**config.mk**
```make
export PLATFORM = ihp-sg13g2
export DESIGN_NAME = multicycle_ctrl
export DESIGN_NICKNAME = d
export VERILOG_FILES = /design/src/rtl/mips_ctrl_pkg.sv /design/src/rtl/alu_decoder.sv /design/src/rtl/multicycle_ctrl.sv
export SDC_FILE = /design/constraint.sdc
export NUM_CORES = 1
export LEC_CHECK = 0
export BUFFER_PORTS_ARGS = -buffer_cell sg13g2_buf_4
export CAP_MARGIN = 20
export CORE_MARGIN = 35
export CORE_UTILIZATION = 45
export CTS_CLUSTER_SIZE = 8
export DETAILED_ROUTE_END_ITERATION = 10
export PLACE_DENSITY = 0.73
export SLEW_MARGIN = 25
export SYNTH_ARGS = -nofsm -noshare
export SYNTH_HDL_FRONTEND = slang
export SYNTH_HIERARCHICAL = 1
export SYNTH_SLANG_ARGS = --single-unit
```
**constraint.sdc**
```tcl
create_clock -name CLK -period 2.6 [get_ports CLK]
set_clock_uncertainty 0.15 [all_clocks]
set_input_delay 0.13 -clock CLK [delete_from_list [all_inputs] [get_ports CLK]]
set_output_delay 0.13 -clock CLK [all_outputs]
set_load 0.02 [all_outputs]
```
**src/rtl/mips_ctrl_pkg.sv**
```systemverilog
// Shared encodings for the multicycle MIPS control unit: FSM states, opcode/funct
// constants and ALU control codes.
package mips_ctrl_pkg;

    typedef enum logic [2:0] {
        StIdle,
        StFetch,
        StDecode,
        StExec,
        StMem,
        StWb
    } state_e;

    localparam logic [5:0] OpRtype = 6'h00;
    localparam logic [5:0] OpLw    = 6'h23;
    localparam logic [5:0] OpSw    = 6'h2B;
    localparam logic [5:0] OpBeq   = 6'h04;
    localparam logic [5:0] OpAddi  = 6'h08;
    localparam logic [5:0] OpJ     = 6'h02;

    localparam logic [5:0] FunctAdd = 6'h20;
    localparam logic [5:0] FunctSub = 6'h22;
    localparam logic [5:0] FunctAnd = 6'h24;
    localparam logic [5:0] FunctOr  = 6'h25;
    localparam logic [5:0] FunctSlt = 6'h2A;

    localparam logic [3:0] AluAdd = 4'b0010;
    localparam logic [3:0] AluSub = 4'b0110;
    localparam logic [3:0] AluAnd = 4'b0000;
    localparam logic [3:0] AluOr  = 4'b0001;
    localparam logic [3:0] AluSlt = 4'b0111;

    localparam logic [1:0] PcSrcPlus4  = 2'b00;
    localparam logic [1:0] PcSrcBranch = 2'b01;
    localparam logic [1:0] PcSrcJump   = 2'b10;

endpackage

```
**src/rtl/alu_decoder.sv**
```systemverilog
// Combinational ALU-control decode: maps opcode/funct to an ALU operation and flags
// encodings the controller does not support.
module alu_decoder
    import mips_ctrl_pkg::*;
(
    input  logic [5:0] opcode_i,
    input  logic [5:0] funct_i,
    output logic [3:0] alu_ctrl_o,
    output logic       legal_o
);

    always_comb begin
        alu_ctrl_o = AluAnd;
        legal_o    = 1'b0;
        case (opcode_i)
            OpRtype: begin
                case (funct_i)
                    FunctAdd: begin alu_ctrl_o = AluAdd; legal_o = 1'b1; end
                    FunctSub: begin alu_ctrl_o = AluSub; legal_o = 1'b1; end
                    FunctAnd: begin alu_ctrl_o = AluAnd; legal_o = 1'b1; end
                    FunctOr:  begin alu_ctrl_o = AluOr;  legal_o = 1'b1; end
                    FunctSlt: begin alu_ctrl_o = AluSlt; legal_o = 1'b1; end
                    default:  ;
                endcase
            end
            OpLw, OpSw, OpAddi: begin alu_ctrl_o = AluAdd; legal_o = 1'b1; end
            OpBeq:              begin alu_ctrl_o = AluSub; legal_o = 1'b1; end
            // Jumps never use the ALU.
            OpJ:                legal_o = 1'b1;
            default:            ;
        endcase
    end

endmodule

```
**src/rtl/multicycle_ctrl.sv**
```systemverilog
// Multicycle MIPS controller: IDLE/FETCH/DECODE/EXEC/MEM/WB FSM driving datapath
// strobes, plus a wrapping retired-instruction counter.
module multicycle_ctrl
    import mips_ctrl_pkg::*;
(
    input  logic        CLK,
    input  logic        rst,
    input  logic        start,
    input  logic [31:0] instr,
    input  logic        zero,
    input  logic        mem_ack,
    output logic        ready,
    output logic        ir_we,
    output logic        pc_we,
    output logic [1:0]  pc_src,
    output logic        reg_we,
    output logic        reg_dst,
    output logic        alu_src,
    output logic [3:0]  alu_ctrl,
    output logic        mem_rd,
    output logic        mem_wr,
    output logic        mem_to_reg,
    output logic        done,
    output logic        illegal,
    output logic [15:0] retired
);

    state_e      state_q, state_d;
    logic [31:0] ir_q, ir_d;
    logic [15:0] retired_q, retired_d;

    logic [5:0] opcode, funct;
    logic [3:0] dec_alu_ctrl;
    logic       legal;
    logic       is_r, is_lw, is_sw, is_beq, is_addi, is_j, uses_imm;
    logic       unused_ir;

    assign opcode    = ir_q[31:26];
    assign funct     = ir_q[5:0];
    assign unused_ir = ^ir_q[25:6];

    assign is_r     = (opcode == OpRtype);
    assign is_lw    = (opcode == OpLw);
    assign is_sw    = (opcode == OpSw);
    assign is_beq   = (opcode == OpBeq);
    assign is_addi  = (opcode == OpAddi);
    assign is_j     = (opcode == OpJ);
    assign uses_imm = is_addi | is_lw | is_sw;

    alu_decoder u_alu_decoder (
        .opcode_i   (opcode),
        .funct_i    (funct),
        .alu_ctrl_o (dec_alu_ctrl),
        .legal_o    (legal)
    );

    always_ff @(posedge CLK or negedge rst) begin
        if (!rst) begin
            state_q   <= StIdle;
            ir_q      <= '0;
            retired_q <= '0;
        end else begin
            state_q   <= state_d;
            ir_q      <= ir_d;
            retired_q <= retired_d;
        end
    end

    always_comb begin
        state_d = state_q;
        ir_d    = ir_q;
        case (state_q)
            StIdle: begin
                if (start) begin
                    ir_d    = instr;
                    state_d = StFetch;
                end
            end
            StFetch:  state_d = StDecode;
            StDecode: state_d = (!legal || is_j) ? StIdle : StExec;
            StExec: begin
                if (is_lw || is_sw)       state_d = StMem;
                else if (is_r || is_addi) state_d = StWb;
                else                      state_d = StIdle;
            end
            StMem: begin
                if (mem_ack) state_d = is_lw ? StWb : StIdle;
            end
            default: state_d = StIdle;
        endcase
    end

    always_comb begin
        ready      = 1'b0;
        ir_we      = 1'b0;
        pc_we      = 1'b0;
        pc_src     = PcSrcPlus4;
        reg_we     = 1'b0;
        reg_dst    = 1'b0;
        alu_src    = 1'b0;
        alu_ctrl   = AluAnd;
        mem_rd     = 1'b0;
        mem_wr     = 1'b0;
        mem_to_reg = 1'b0;
        done       = 1'b0;
        illegal    = 1'b0;
        case (state_q)
            StIdle: ready = 1'b1;
            StFetch: begin
                ir_we = 1'b1;
                pc_we = 1'b1;
            end
            StDecode: begin
                alu_ctrl = dec_alu_ctrl;
                if (!legal) begin
                    illegal = 1'b1;
                end else if (is_j) begin
                    pc_we  = 1'b1;
                    pc_src = PcSrcJump;
                    done   = 1'b1;
                end
            end
            StExec: begin
                alu_ctrl = dec_alu_ctrl;
                alu_src  = uses_imm;
                if (is_beq) begin
                    pc_we  = zero;
                    pc_src = PcSrcBranch;
                    done   = 1'b1;
                end
            end
            StMem: begin
                alu_ctrl = dec_alu_ctrl;
                mem_rd   = is_lw;
                mem_wr   = is_sw;
                // A store retires in the cycle its acknowledge arrives.
                done     = is_sw & mem_ack;
            end
            StWb: begin
                alu_ctrl   = dec_alu_ctrl;
                alu_src    = uses_imm;
                reg_we     = 1'b1;
                reg_dst    = is_r;
                mem_to_reg = is_lw;
                done       = 1'b1;
            end
            default: ;
        endcase
    end

    assign retired_d = done ? retired_q + 16'd1 : retired_q;
    assign retired   = retired_q;

endmodule

```
Word level (Yosys, flattened, before mapping)

Index checks and enable logic that the tools add are counted.

Register bits: 51
Input port bits: 37
Output and inout port bits: 33
Logic and storage cells: 69

$add $sub $neg: 1
Eq/ne operators: 17
Muxes and demuxes: 32
Bitwise operators: 3
Reduce and logical (&&, ||, !) cells: 13

Operators by type and width:

| operator                                      | count |
|---|---|
| == test 6 bit, second input constant          | 7 |
| adder 16 x 1 -> 16 bit, second input constant | 1 |
| two-way mux 1 bit                             | 16 |
| two-way mux 3 bit                             | 5 |
| one-hot mux 3 bit (5 select lines)            | 1 |
| one-hot mux 3 bit (4 select lines)            | 1 |
| one-hot mux 4 bit (3 select lines)            | 1 |
| OR reduction 5 bit                            | 2 |
| == test 3 x 2 -> 1 bit, second input constant | 2 |
| == test 3 bit, second input constant          | 2 |
| == test 6 x 2 -> 1 bit, second input constant | 1 |
| == test 6 x 3 -> 1 bit, second input constant | 1 |
| == test 6 x 4 -> 1 bit, second input constant | 1 |
| zero test 6 bit                               | 1 |
| two-way mux 2 bit                             | 3 |
| two-way mux 4 bit                             | 1 |
| != test 2 bit, second input constant          | 2 |
| one-hot mux 1 bit (4 select lines)            | 1 |
| one-hot mux 2 bit (2 select lines)            | 1 |
| AND reduction 2 bit                           | 2 |
| OR reduction 4 bit                            | 1 |
| == test 3 x 1 -> 1 bit, second input constant | 1 |
| zero test 3 bit                               | 1 |
| logical OR 1 bit                              | 3 |
| 7 further kinds                               | 8 |

Longest topological paths before layout

Gate-level depths: netlist of run 1.

Depth after elaboration: 8
Gate-level depth with buffers: 10

By module

The synthesis of run 1 kept the hierarchy.

Modules (own cells, without submodules):

| module          | times used | cells each | area each (um^2) |
|---|---|---|---|
| multicycle_ctrl | 1          | 157        | 2981.1 |
| alu_decoder     | 1          | 28         | 270.3 |

Least setup slack after synthesis of run 1

OpenSTA, ideal clock, no wires.

Path kind: register to register
From: register ir_q[28]
To: register retired_q[0], in the netlist retired[0]
Arrival: 1.338 ns
Setup slack: 0.989 ns
Cell stages (with the launch flop): 11
Buffers on the path: 2
Path through: dfrbpq_1 xor2_1 nand3b_1 a21o_1 o21ai_1 and3_1 a221oi_1 buf_4 buf_16 nand2_1 xnor2_1

Longest elaborated chain between the ends: 5

Ends and longest elaborated chain:

| what                                        | line                   | RTL |
|---|---|---|
| from (decl)                                 | multicycle_ctrl.sv:29  | `logic [31:0] ir_q, ir_d;` |
| from (signal assigned)                      | multicycle_ctrl.sv:64  | `ir_q <= ir_d;` |
| == test 6 bit, or another cell as far along | alu_decoder.sv:15      | `case (opcode_i)` |
| OR reduction 5 bit (no source line)         | --                     |  |
| one-hot mux 1 bit (2 select lines) *        | alu_decoder.sv:15      |  |
| via legal                                   | multicycle_ctrl.sv:34  | `logic legal;` |
| two-way mux 1 bit *                         | multicycle_ctrl.sv:115 | `if (!legal) begin` |
| one-hot mux 1 bit (4 select lines) *        | multicycle_ctrl.sv:107 | `case (state_q)` |
| via done                                    | multicycle_ctrl.sv:23  | `output logic done,` |
| to (signal assigned)                        | multicycle_ctrl.sv:65  | `retired_q <= retired_d;` |
| to (decl)                                   | multicycle_ctrl.sv:30  | `logic [15:0] retired_q, retired_d;` |

Mark *: on every way through the listed nets, which the timed path passes. The rest lies on a longest branch.
A chain may end at the register's enable or synchronous reset.

Worst setup path in the final report of run 1

From: register ir_q[28]
To: output port done

Longest elaborated chain between the ends: 5

Ends and longest elaborated chain:

| what                                        | line |
|---|---|
| == test 6 bit, or another cell as far along | alu_decoder.sv:15 |
| OR reduction 5 bit (no source line)         | -- |
| one-hot mux 1 bit (2 select lines) *        | alu_decoder.sv:15 |
| via legal                                   | multicycle_ctrl.sv:34 |
| two-way mux 1 bit *                         | multicycle_ctrl.sv:115 |
| one-hot mux 1 bit (4 select lines) *        | multicycle_ctrl.sv:107 |
| to (decl)                                   | multicycle_ctrl.sv:23 |

Marked as above.

==> results.md, run 1 <==
* Status: finished, final reports clean
* Reg clk slew, reported paths at approximately 0.04 ns
* WL final at about 7 mm
* Clock root cell: buf_4
* Rows at 21
* Cells after Synth at 185
* Worst-Margin Slew at 0.5258 ns
* Commonest non-fill, non-tap cells in the layout: buf_4, dfrbpq_1, xor2_1
* Register bit total from synthesis at 31
* Maximum fanout along the worst path at 6
* I/O pins at 70
* Final Critical Period at 2.013 ns
* # Taps at 0
* Layout cell share with drive strength beyond 1 at 0.2727
* Chip Width at 155 um
* Starting Density at 0.4821
* Initial antenna violation count at 0
* Worst-Skew Late Latency at 0.21 ns
* Slew Viols, Final at 0
* Cts repair resizes at 0
* Leak at 181.7 nW
* Period utilization at 0.7741
* H-tree depth at 3
* Ys Warns at 4
* Util after Layout at 0.6381
* Layout area overhead at 32.37%
* Post-DR vias/cell at 5.667
* ANT cells at 0
* Hold-fix buffers, CTS at 14
* Rel. slew slack at 0.7903
* Global-route usage over all layers at 0.04014
* Routed len/inst at between 20 and 30 um
* CTS tree: done
* Initial drt markers at just over 90
* Max-cap violation count at 0
* DRT Pass-1 Iters at 4
* GRT overflow at 0
* RSZ-0062 raised after global routing: false
* Port Buf Inserts at 48
* Hpwl dp at between 5 and 6 mm
* Global-route wire length before repair at 10.67 mm
* Die height at 155 um
* Fin. Hold Viols at 0
* Avg Cell Area, Syn at 17.58 um2
* Setup crit start kind: register
* Buffer count from post-CTS setup fixing at 0
* DIE AREA at between 20000 and 25000 um2
* Syn_nets at between 200 and 250
* Placer Congestion at ~0.53
* CP Class: register to output pin
* Core area at 6744 um2
* Hold Path Class: register to register
* CP required at 2.32 ns
* DRC Markers at 0
* Distinct cells, synth at 35
* Commonest non-fill, non-tap cell in the layout: buf_4
* CTS sink count at 31
* Mapped cell area at between 3000 and 4000 um2
* Final Net Count at 302
* CTS Buf Count at 9
* Worst path slowest cell: a221oi_1
* Power per cell area at between 400 and 500 nW/um2
* Max IR drop VDD at approximately 8.1 mV
* Fmax at 496.8 MHz
* Clock Path Buffers at 2
* Top_reg_cell synth: dfrbpq_1
* Largest net degree at the start of global routing at 9
* Final setup violation count at 0
* Fillers at between 300 and 400
* Pins over their fanout limit at 0
* Final ANT Viol Nets at 0
* CP Capture Type: output pin
* Vias in the first global route at 1566
* Worst path arrival time at about 1.7 ns
* Critical Path, Cell by Cell: xor2_1, nand3b_1, a21o_1, o21ai_1, and3_1, a221oi_1, nand2_1, buf_4
* Post-synthesis sequential area ratio at 0.4671
* Setup TNS at 0 ns
* Total number of vias at roughly 1.5k
* Crit-path max cell delay at between 0.4 and 0.5 ns
[state kept, by name, indices dropped and copies added (netlist names)]
signal	count
retired	16
ir_q	12
state_q	3
[through the flow]
step	worst slack (ns)	hold slack (ns)	instances	power, W	instance area [um2]
detailed placement	0.7156	0.1222	240	0.001733	3939
floorplan	0.9887	0.07701	185	0.001453	3251
finish	0.5872	0.1275	264	0.001960	4304
global route	0.3763	0.1429	264	0.002074	4304
global placement	0.7272	0.1196	240	0.001722	3939
CTS	0.5649	0.1318	264	0.001983	4304
[report_power, final]
part | internal [W] | total, W | switching (W)
Sequential | 0.000876 | 0.00101 | 0.000136
Clock | 0.000127 | 0.000232 | 0.000105
Combinational | 0.000368 | 0.000716 | 0.000348
Total | 0.00137 | 0.00196 | 0.000589
[per-layer routing]
layer   wire (um)  vias to the layer above  track usage
Metal1          -                      827            -
Metal2       3701                      655      0.09450
Metal3       3289                       14      0.06857
Metal4         42                        0            0
Metal5          0                        -            0
[final cells by class]
cell class | count | area [um2] | area share
clock inverter | 1 | 5.443 | 0.001265
timing repair buffer | 77 | 1051 | 0.2441
inverter | 9 | 48.99 | 0.01138
multi-input combinational | 136 | 1542 | 0.3583
clock buffer | 9 | 130.6 | 0.03035
sequential | 31 | 1519 | 0.3529
tie | 1 | 7.258 | 0.001686
[worst paths after layout]
check                       startpoint           to  slack [ns]  cells after the start
max in group asynchronous          rst      ir_q[2]        1.50                      4
min in group asynchronous          rst   state_q[0]        0.34                      2
hold / removal             retired[15]  retired[15]        0.13                      1
setup / recovery              ir_q[28]         done        0.59                      8
setup reg to reg              ir_q[28]   retired[8]        0.72                      9
hold reg to reg            retired[15]  retired[15]        0.13                      1
[synth_stat cells (3+ instances only)]
master	count	area [um2]
nor2b_1	5	45.36
buf_1	3	21.77
dfrbpq_1	31	1519
a21oi_1	10	90.72
xor2_1	17	246.8
inv_1	9	48.99
buf_4	3	43.55
nor2_1	12	87.09
o21ai_1	5	45.36
nor4_1	3	32.66
and2_1	9	81.65
mux2_1	11	199.6
nand2_1	12	87.09
a21oi_2	9	130.6
nand4_1	7	76.20
nand3_1	8	72.58
nor3_1	5	45.36
[critical path, delay by kind of cell (launching register included)]
kind            cells  cell delay (ns)
compound gates      3             0.65
simple gates        3             0.37
flops               1             0.24
xor+xnor            1             0.13
buf+inv             1             0.13
[logic make-up after synthesis]
family,Yosys count,synth area share
other,1,0.002232
muxes,12,0.06752
DFF,31,0.4671
buffers and inverters,17,0.05636
and+or+nand+nor,78,0.2282
xor gates and xnor gates,18,0.08036
AOI/OAI and AO/OA,28,0.09820
No activity file was read; power rests on OpenSTA's default activity.
==> run 2, diff against run 1 <==
- clock period: 2.6 -> 2.1 ns (I/O delays scaled with it)
==> run 2 against run 1 <==
Highest routed layer unchanged; power rose by 24%; worst setup slack worse by 0.37 ns; routed wire length decreased by 1.7%.
==> results.md, run 2 (synthesis gave the netlist of run 1 again) <==
* Reg clk slew, reported paths at about 0.04 ns
* Final Net Count at 303
* Period utilization at 0.8985
* Initial antenna violation count at 0
* DIE AREA at 24030 um2
* Commonest non-fill, non-tap cell in the layout: buf_4
* Port Buf Inserts at 48
* WL final at 6.915 mm
* Final setup violation count at 0
* Slew Viols, Final at 0
* Layout area overhead at 32.25%
* Fin. Hold Viols at 0
* Final ANT Viol Nets at 0
* Chip Width at 155 um
* Global-route usage over all layers at 0.03977
* Final Critical Period at 1.887 ns
* Setup crit start kind: register
* Max IR drop VDD at 4.220 mV
* Max FFs per register at 16
* Fillers at 339
* Pwr Total at 0.002435 W
* CP Capture Type: output pin
* DRT Pass-1 Iters at 4
* CP Class: register to output pin
* Power per cell area at 566.3 nW/um2
* Worst path arrival time at 1.63 ns
* Maximum fanout along the worst path at 8
* Starting Density at 0.4821
* ANT cells at 0
* Layout cell share with drive strength beyond 1 at 0.2792
* Worst-Margin Slew at 0.2855 ns
* H-tree depth at 3
* Status: finished, final reports clean
* Pins over their fanout limit at 0
* Fmax at 530.0 MHz
* DRC Markers at 0
* CTS sink count at 31
* Clock Path Buffers at 2
* RSZ-0062 raised after global routing: false
* CTS Buf Count at 9
* CP required at 1.85 ns
* Hold Path Class: register to register
* Vias in the first global route at 1581
* Die height at 155 um
* Worst reg2reg setup slack at roughly 0.29 ns
* Total number of vias at 1489
* Util after Layout at 0.6376
* Global-route wire length before repair at 10.45 mm
* # Taps at 0
* Max-cap violation count at 0
* Leak at 184.6 nW
* Post-DR vias/cell at 5.619
* Hpwl dp at 5.544 mm
* Setup TNS at 0 ns
* Commonest non-fill, non-tap cells in the layout: buf_4, dfrbpq_1, xor2_1
* Worst-Skew Late Latency at 0.22 ns
* Rel. slew slack at 0.8861
* Initial drt markers at 80
* Largest net degree at the start of global routing at 9
* Clock root cell: buf_4
* Core area at between 6000 and 7000 um2
* GRT overflow at 0
* Placer Congestion at between 0.5 and 0.6
* I/O pins at 70
* CTS tree: done
* Routed len/inst at 26.09 um
* Rows at 21
[run 2: final timing paths]
| path | cells after the start | to | startpoint |
|---|---|---|---|
| max | 10 | done | ir_q[31] |
| min | 1 | retired[15] | retired[15] |
| max reg2reg | 11 | retired[14] | ir_q[31] |
| min reg2reg | 1 | retired[15] | retired[15] |
| max in group asynchronous | 4 | retired[1] | rst |
| min in group asynchronous | 2 | retired[7] | rst |
[run 2: worst max-delay path, stage by stage (launching register included)]
cell and delay (ns):
dfrbpq_1 0.24, or3_1 0.19, nor2_2 0.06, nand2b_1 0.06, o21ai_1 0.11, and3_1 0.20, a221oi_1 0.09, buf_2 0.11
buf_2 0.14, nand2_1 0.09, buf_4 0.13
[run 2: routing by layer]
layer   track usage  vias up  wire (um)
Metal5            0        -          0
Metal3      0.06595       10       3243
Metal1            -      822          -
Metal4            0        0         74
Metal2      0.09615      657       3597
[run 2: stage by stage]
| step | setup slack, ns | instance area, um2 | hold slack [ns] | cells |
|---|---|---|---|---|
| after floorplan | 0.4887 | 3251 | 0.05201 | 185 |
| after global placement | 0.1678 | 3917 | 0.1227 | 239 |
| after detailed placement | 0.1570 | 3917 | 0.1291 | 239 |
| after CTS | 0.1698 | 4298 | 0.1401 | 265 |
| after global routing | 0.05686 | 4300 | 0.1475 | 265 |
| final | 0.2132 | 4300 | 0.1358 | 265 |
[run 2: timing repair]
item	CTS	global route
setup buffers	2	0
endpoints found under the setup margin	1	1
hold endpoints to repair	15	0
pin swaps	1	0
hold buffers	14	0
gates resized for setup	0	1
[run 2: report_power, final]
part / switching [W] / internal (W)
combinational: 0.000433 / 0.000456
sequential: 0.000168 / 0.00109
clock: 0.000134 / 0.000158
[run 2: final cells by class]
class / instances / area [um2] / share of cell area
inverters: 9 / 48.99 / 0.01139
clock buffers: 9 / 130.6 / 0.03038
repair buffers: 78 / 1045 / 0.2430
tie cells: 1 / 7.258 / 0.001688
multi-input cells: 136 / 1542 / 0.3587
flip-flops and latches: 31 / 1520 / 0.3536
clock inverters: 1 / 5.443 / 0.001266
==> run 3, diff against run 2 <==
==> constraint.sdc (replaced) <==
create_clock -name CLK -period 2.1 [get_ports CLK]
set_clock_uncertainty 0.15 [all_clocks]
set_input_delay 0.315 -clock CLK [delete_from_list [all_inputs] [get_ports CLK]]
set_output_delay 0.315 -clock CLK [all_outputs]
set_load 0.02 [all_outputs]
==> run 3 against run 2 <==
Hold slack worse by 0.00095 ns; combinational power is 2.2% lower; worst setup slack lost 0.067 ns; routed wire length down 2.4%; power is 1.1% lower; first-iteration DRC count fell by 19%; global-route usage fell by 0.077 points; via count is 3.2% lower; maximum frequency fell by 3.4%; sequential share of layout area increased by 1.8 points; utilization decreased by 3.1 points.
==> results.md, run 3 (synthesis gave the netlist of run 1 again) <==
* WL final at roughly 6.7 mm
* Commonest non-fill, non-tap cell in the layout: buf_4
* Largest net degree at the start of global routing at 9
* H-tree depth at 3
* Final setup violation count at 0
* DIE AREA at 24030 um2
* CP required at 1.63 ns
* Power per cell area at approximately 590 nW/um2
* Util after Layout at 0.6061
* CTS Buf Count at 9
* Worst-Margin Slew at 0.2797 ns
* I/O pins at 70
* Setup crit start kind: register
* Chip Width at between 150 and 200 um
* Leak at around 190 nW
* Wire length on Metal2 at 3.532 mm
* WL Metal4 at around 18 um
* Fin. Hold Viols at 0
* Worst path arrival time at between 1 and 1.5 ns
* Reg clk slew, reported paths at 0.04 ns
* Cts repair resizes at 0
* CTS sink count at 31
* Layout cell share with drive strength beyond 1 at 0.2897
* Initial antenna violation count at 0
* Rows at 21
* CP Class: register to output pin
* DRC Markers at 0
* Final Cell Area at 4088 um2
* Fillers at 375
* Global-route wire length before repair at about 10 mm
* Port Buf Inserts at 48
* Routed len/inst at 26.78 um
* Max-cap violation count at 0
* R2R depth at 11
* Crit path from: ir_q[28]
* Worst r2r dst: retired[1]
* Metal3 wire length at 3.197 mm
* Clock Path Buffers at 2
* Initial drt markers at 65
* Final Net Count at between 200 and 300
* Slew Viols, Final at 0
* Clock root cell: buf_4
* Maximum fanout along the worst path at 7
* Rel. slew slack at 0.8884
* Max IR drop VDD at 5.505 mV
* Commonest non-fill, non-tap cells in the layout: buf_4, dfrbpq_1, xor2_1
* Reg-to-Reg Start: ir_q[28]
* Pins over their fanout limit at 0
* Crit path to: done
* Worst-Skew Late Latency at 0.22 ns
* Hpwl dp at 5.606 mm
* Post-DR vias/cell at 5.722
* GRT overflow at 0
* ANT cells at 0
* Die height at about 160 um
* CP Capture Type: output pin
* Vias in the first global route at 1545
* Core area at 6744 um2
* Total number of vias at 1442
* Dpl cell area at approximately 3900 um2
* DRT Pass-1 Iters at 4
* WHS at 0.1349 ns
* Hold-fix buffers, CTS at 0
* Layout area overhead at 25.73%
* Starting Density at 0.4821
* Max FFs per register at 16
* CTS tree: done
* Placer Congestion at 0.5313
* Status: finished, final reports clean
* Global-route usage over all layers at 0.03900
* Hold Path Class: primary input to async pin
* Max Used Layer: Metal4
* Final ANT Viol Nets at 0
* Period utilization at 0.9304
* Final Critical Period at 1.954 ns
* Fmax at just over 500 MHz
* Worst reg2reg setup slack at 0.29 ns
* # Taps at 0
run 3: changes by cell type in the layout (fill, tap and decap cells not counted), sizes merged:
cell         before  now
dlygate4sd3      14    0
buf              73   74
run 3: worst min path at each step:
stage	slack, ns	end	cells past startpoint
after global routing	0.11	retired[8]	1
after global placement	0.12	retired[15]	1
after detailed placement	0.12	retired[15]	1
final	0.13	retired[8]	1
after CTS	0.12	retired[8]	1
after floorplan	0.15	ir_q[5]	1
run 3: where the power goes:
part / internal, W / switching (W)
registers: 0.00108 / 0.000169
logic: 0.000445 / 0.000424
clock network: 0.000157 / 0.000128
total: 0.00169 / 0.000721
run 3: repair_timing:
| action | in CTS | in global routing |
|---|---|---|
| setup endpoints to repair | 0 | 1 |
| setup buffers | 0 | 2 |
| endpoints found under the hold margin | 0 | 0 |
run 3: critical path, cell delays in order (launching register included):
cell and delay [ns]:
dfrbpq_1 0.24, xor2_1 0.13, nand3b_1 0.05, a21o_1 0.12, o21ai_1 0.07, and3_1 0.13, a221oi_1 0.24, nand2_1 0.16
buf_4 0.12
run 3: layout make-up:
cell class | count | area (um2) | share of cell area
multi-input combinational | 136 | 1542 | 0.3773
sequential | 31 | 1519 | 0.3715
timing repair buffer | 65 | 834.6 | 0.2042
clock buffer | 9 | 130.6 | 0.03196
inverter | 9 | 48.99 | 0.01198
tie | 1 | 7.258 | 0.001775
clock inverter | 1 | 5.443 | 0.001332
run 3: routing by layer:
layer | vias up | GRT usage
Metal1 | 801 | -
Metal2 | 637 | 0.09028
Metal3 | 4 | 0.06784
Metal4 | 0 | 0
Metal5 | - | 0
run 3: stage by stage:
step | power (W) | worst slack [ns] | setup TNS [ns] | cells
CTS | 0.002434 | 0.01378 | 0 | 250
detailed placement | 0.002143 | 0.2406 | 0 | 240
floorplan | 0.001799 | 0.4175 | 0 | 185
global route | 0.002557 | -0.02648 | -0.02648 | 252
finish | 0.002408 | 0.1461 | 0 | 252
global placement | 0.002133 | 0.1994 | 0 | 240
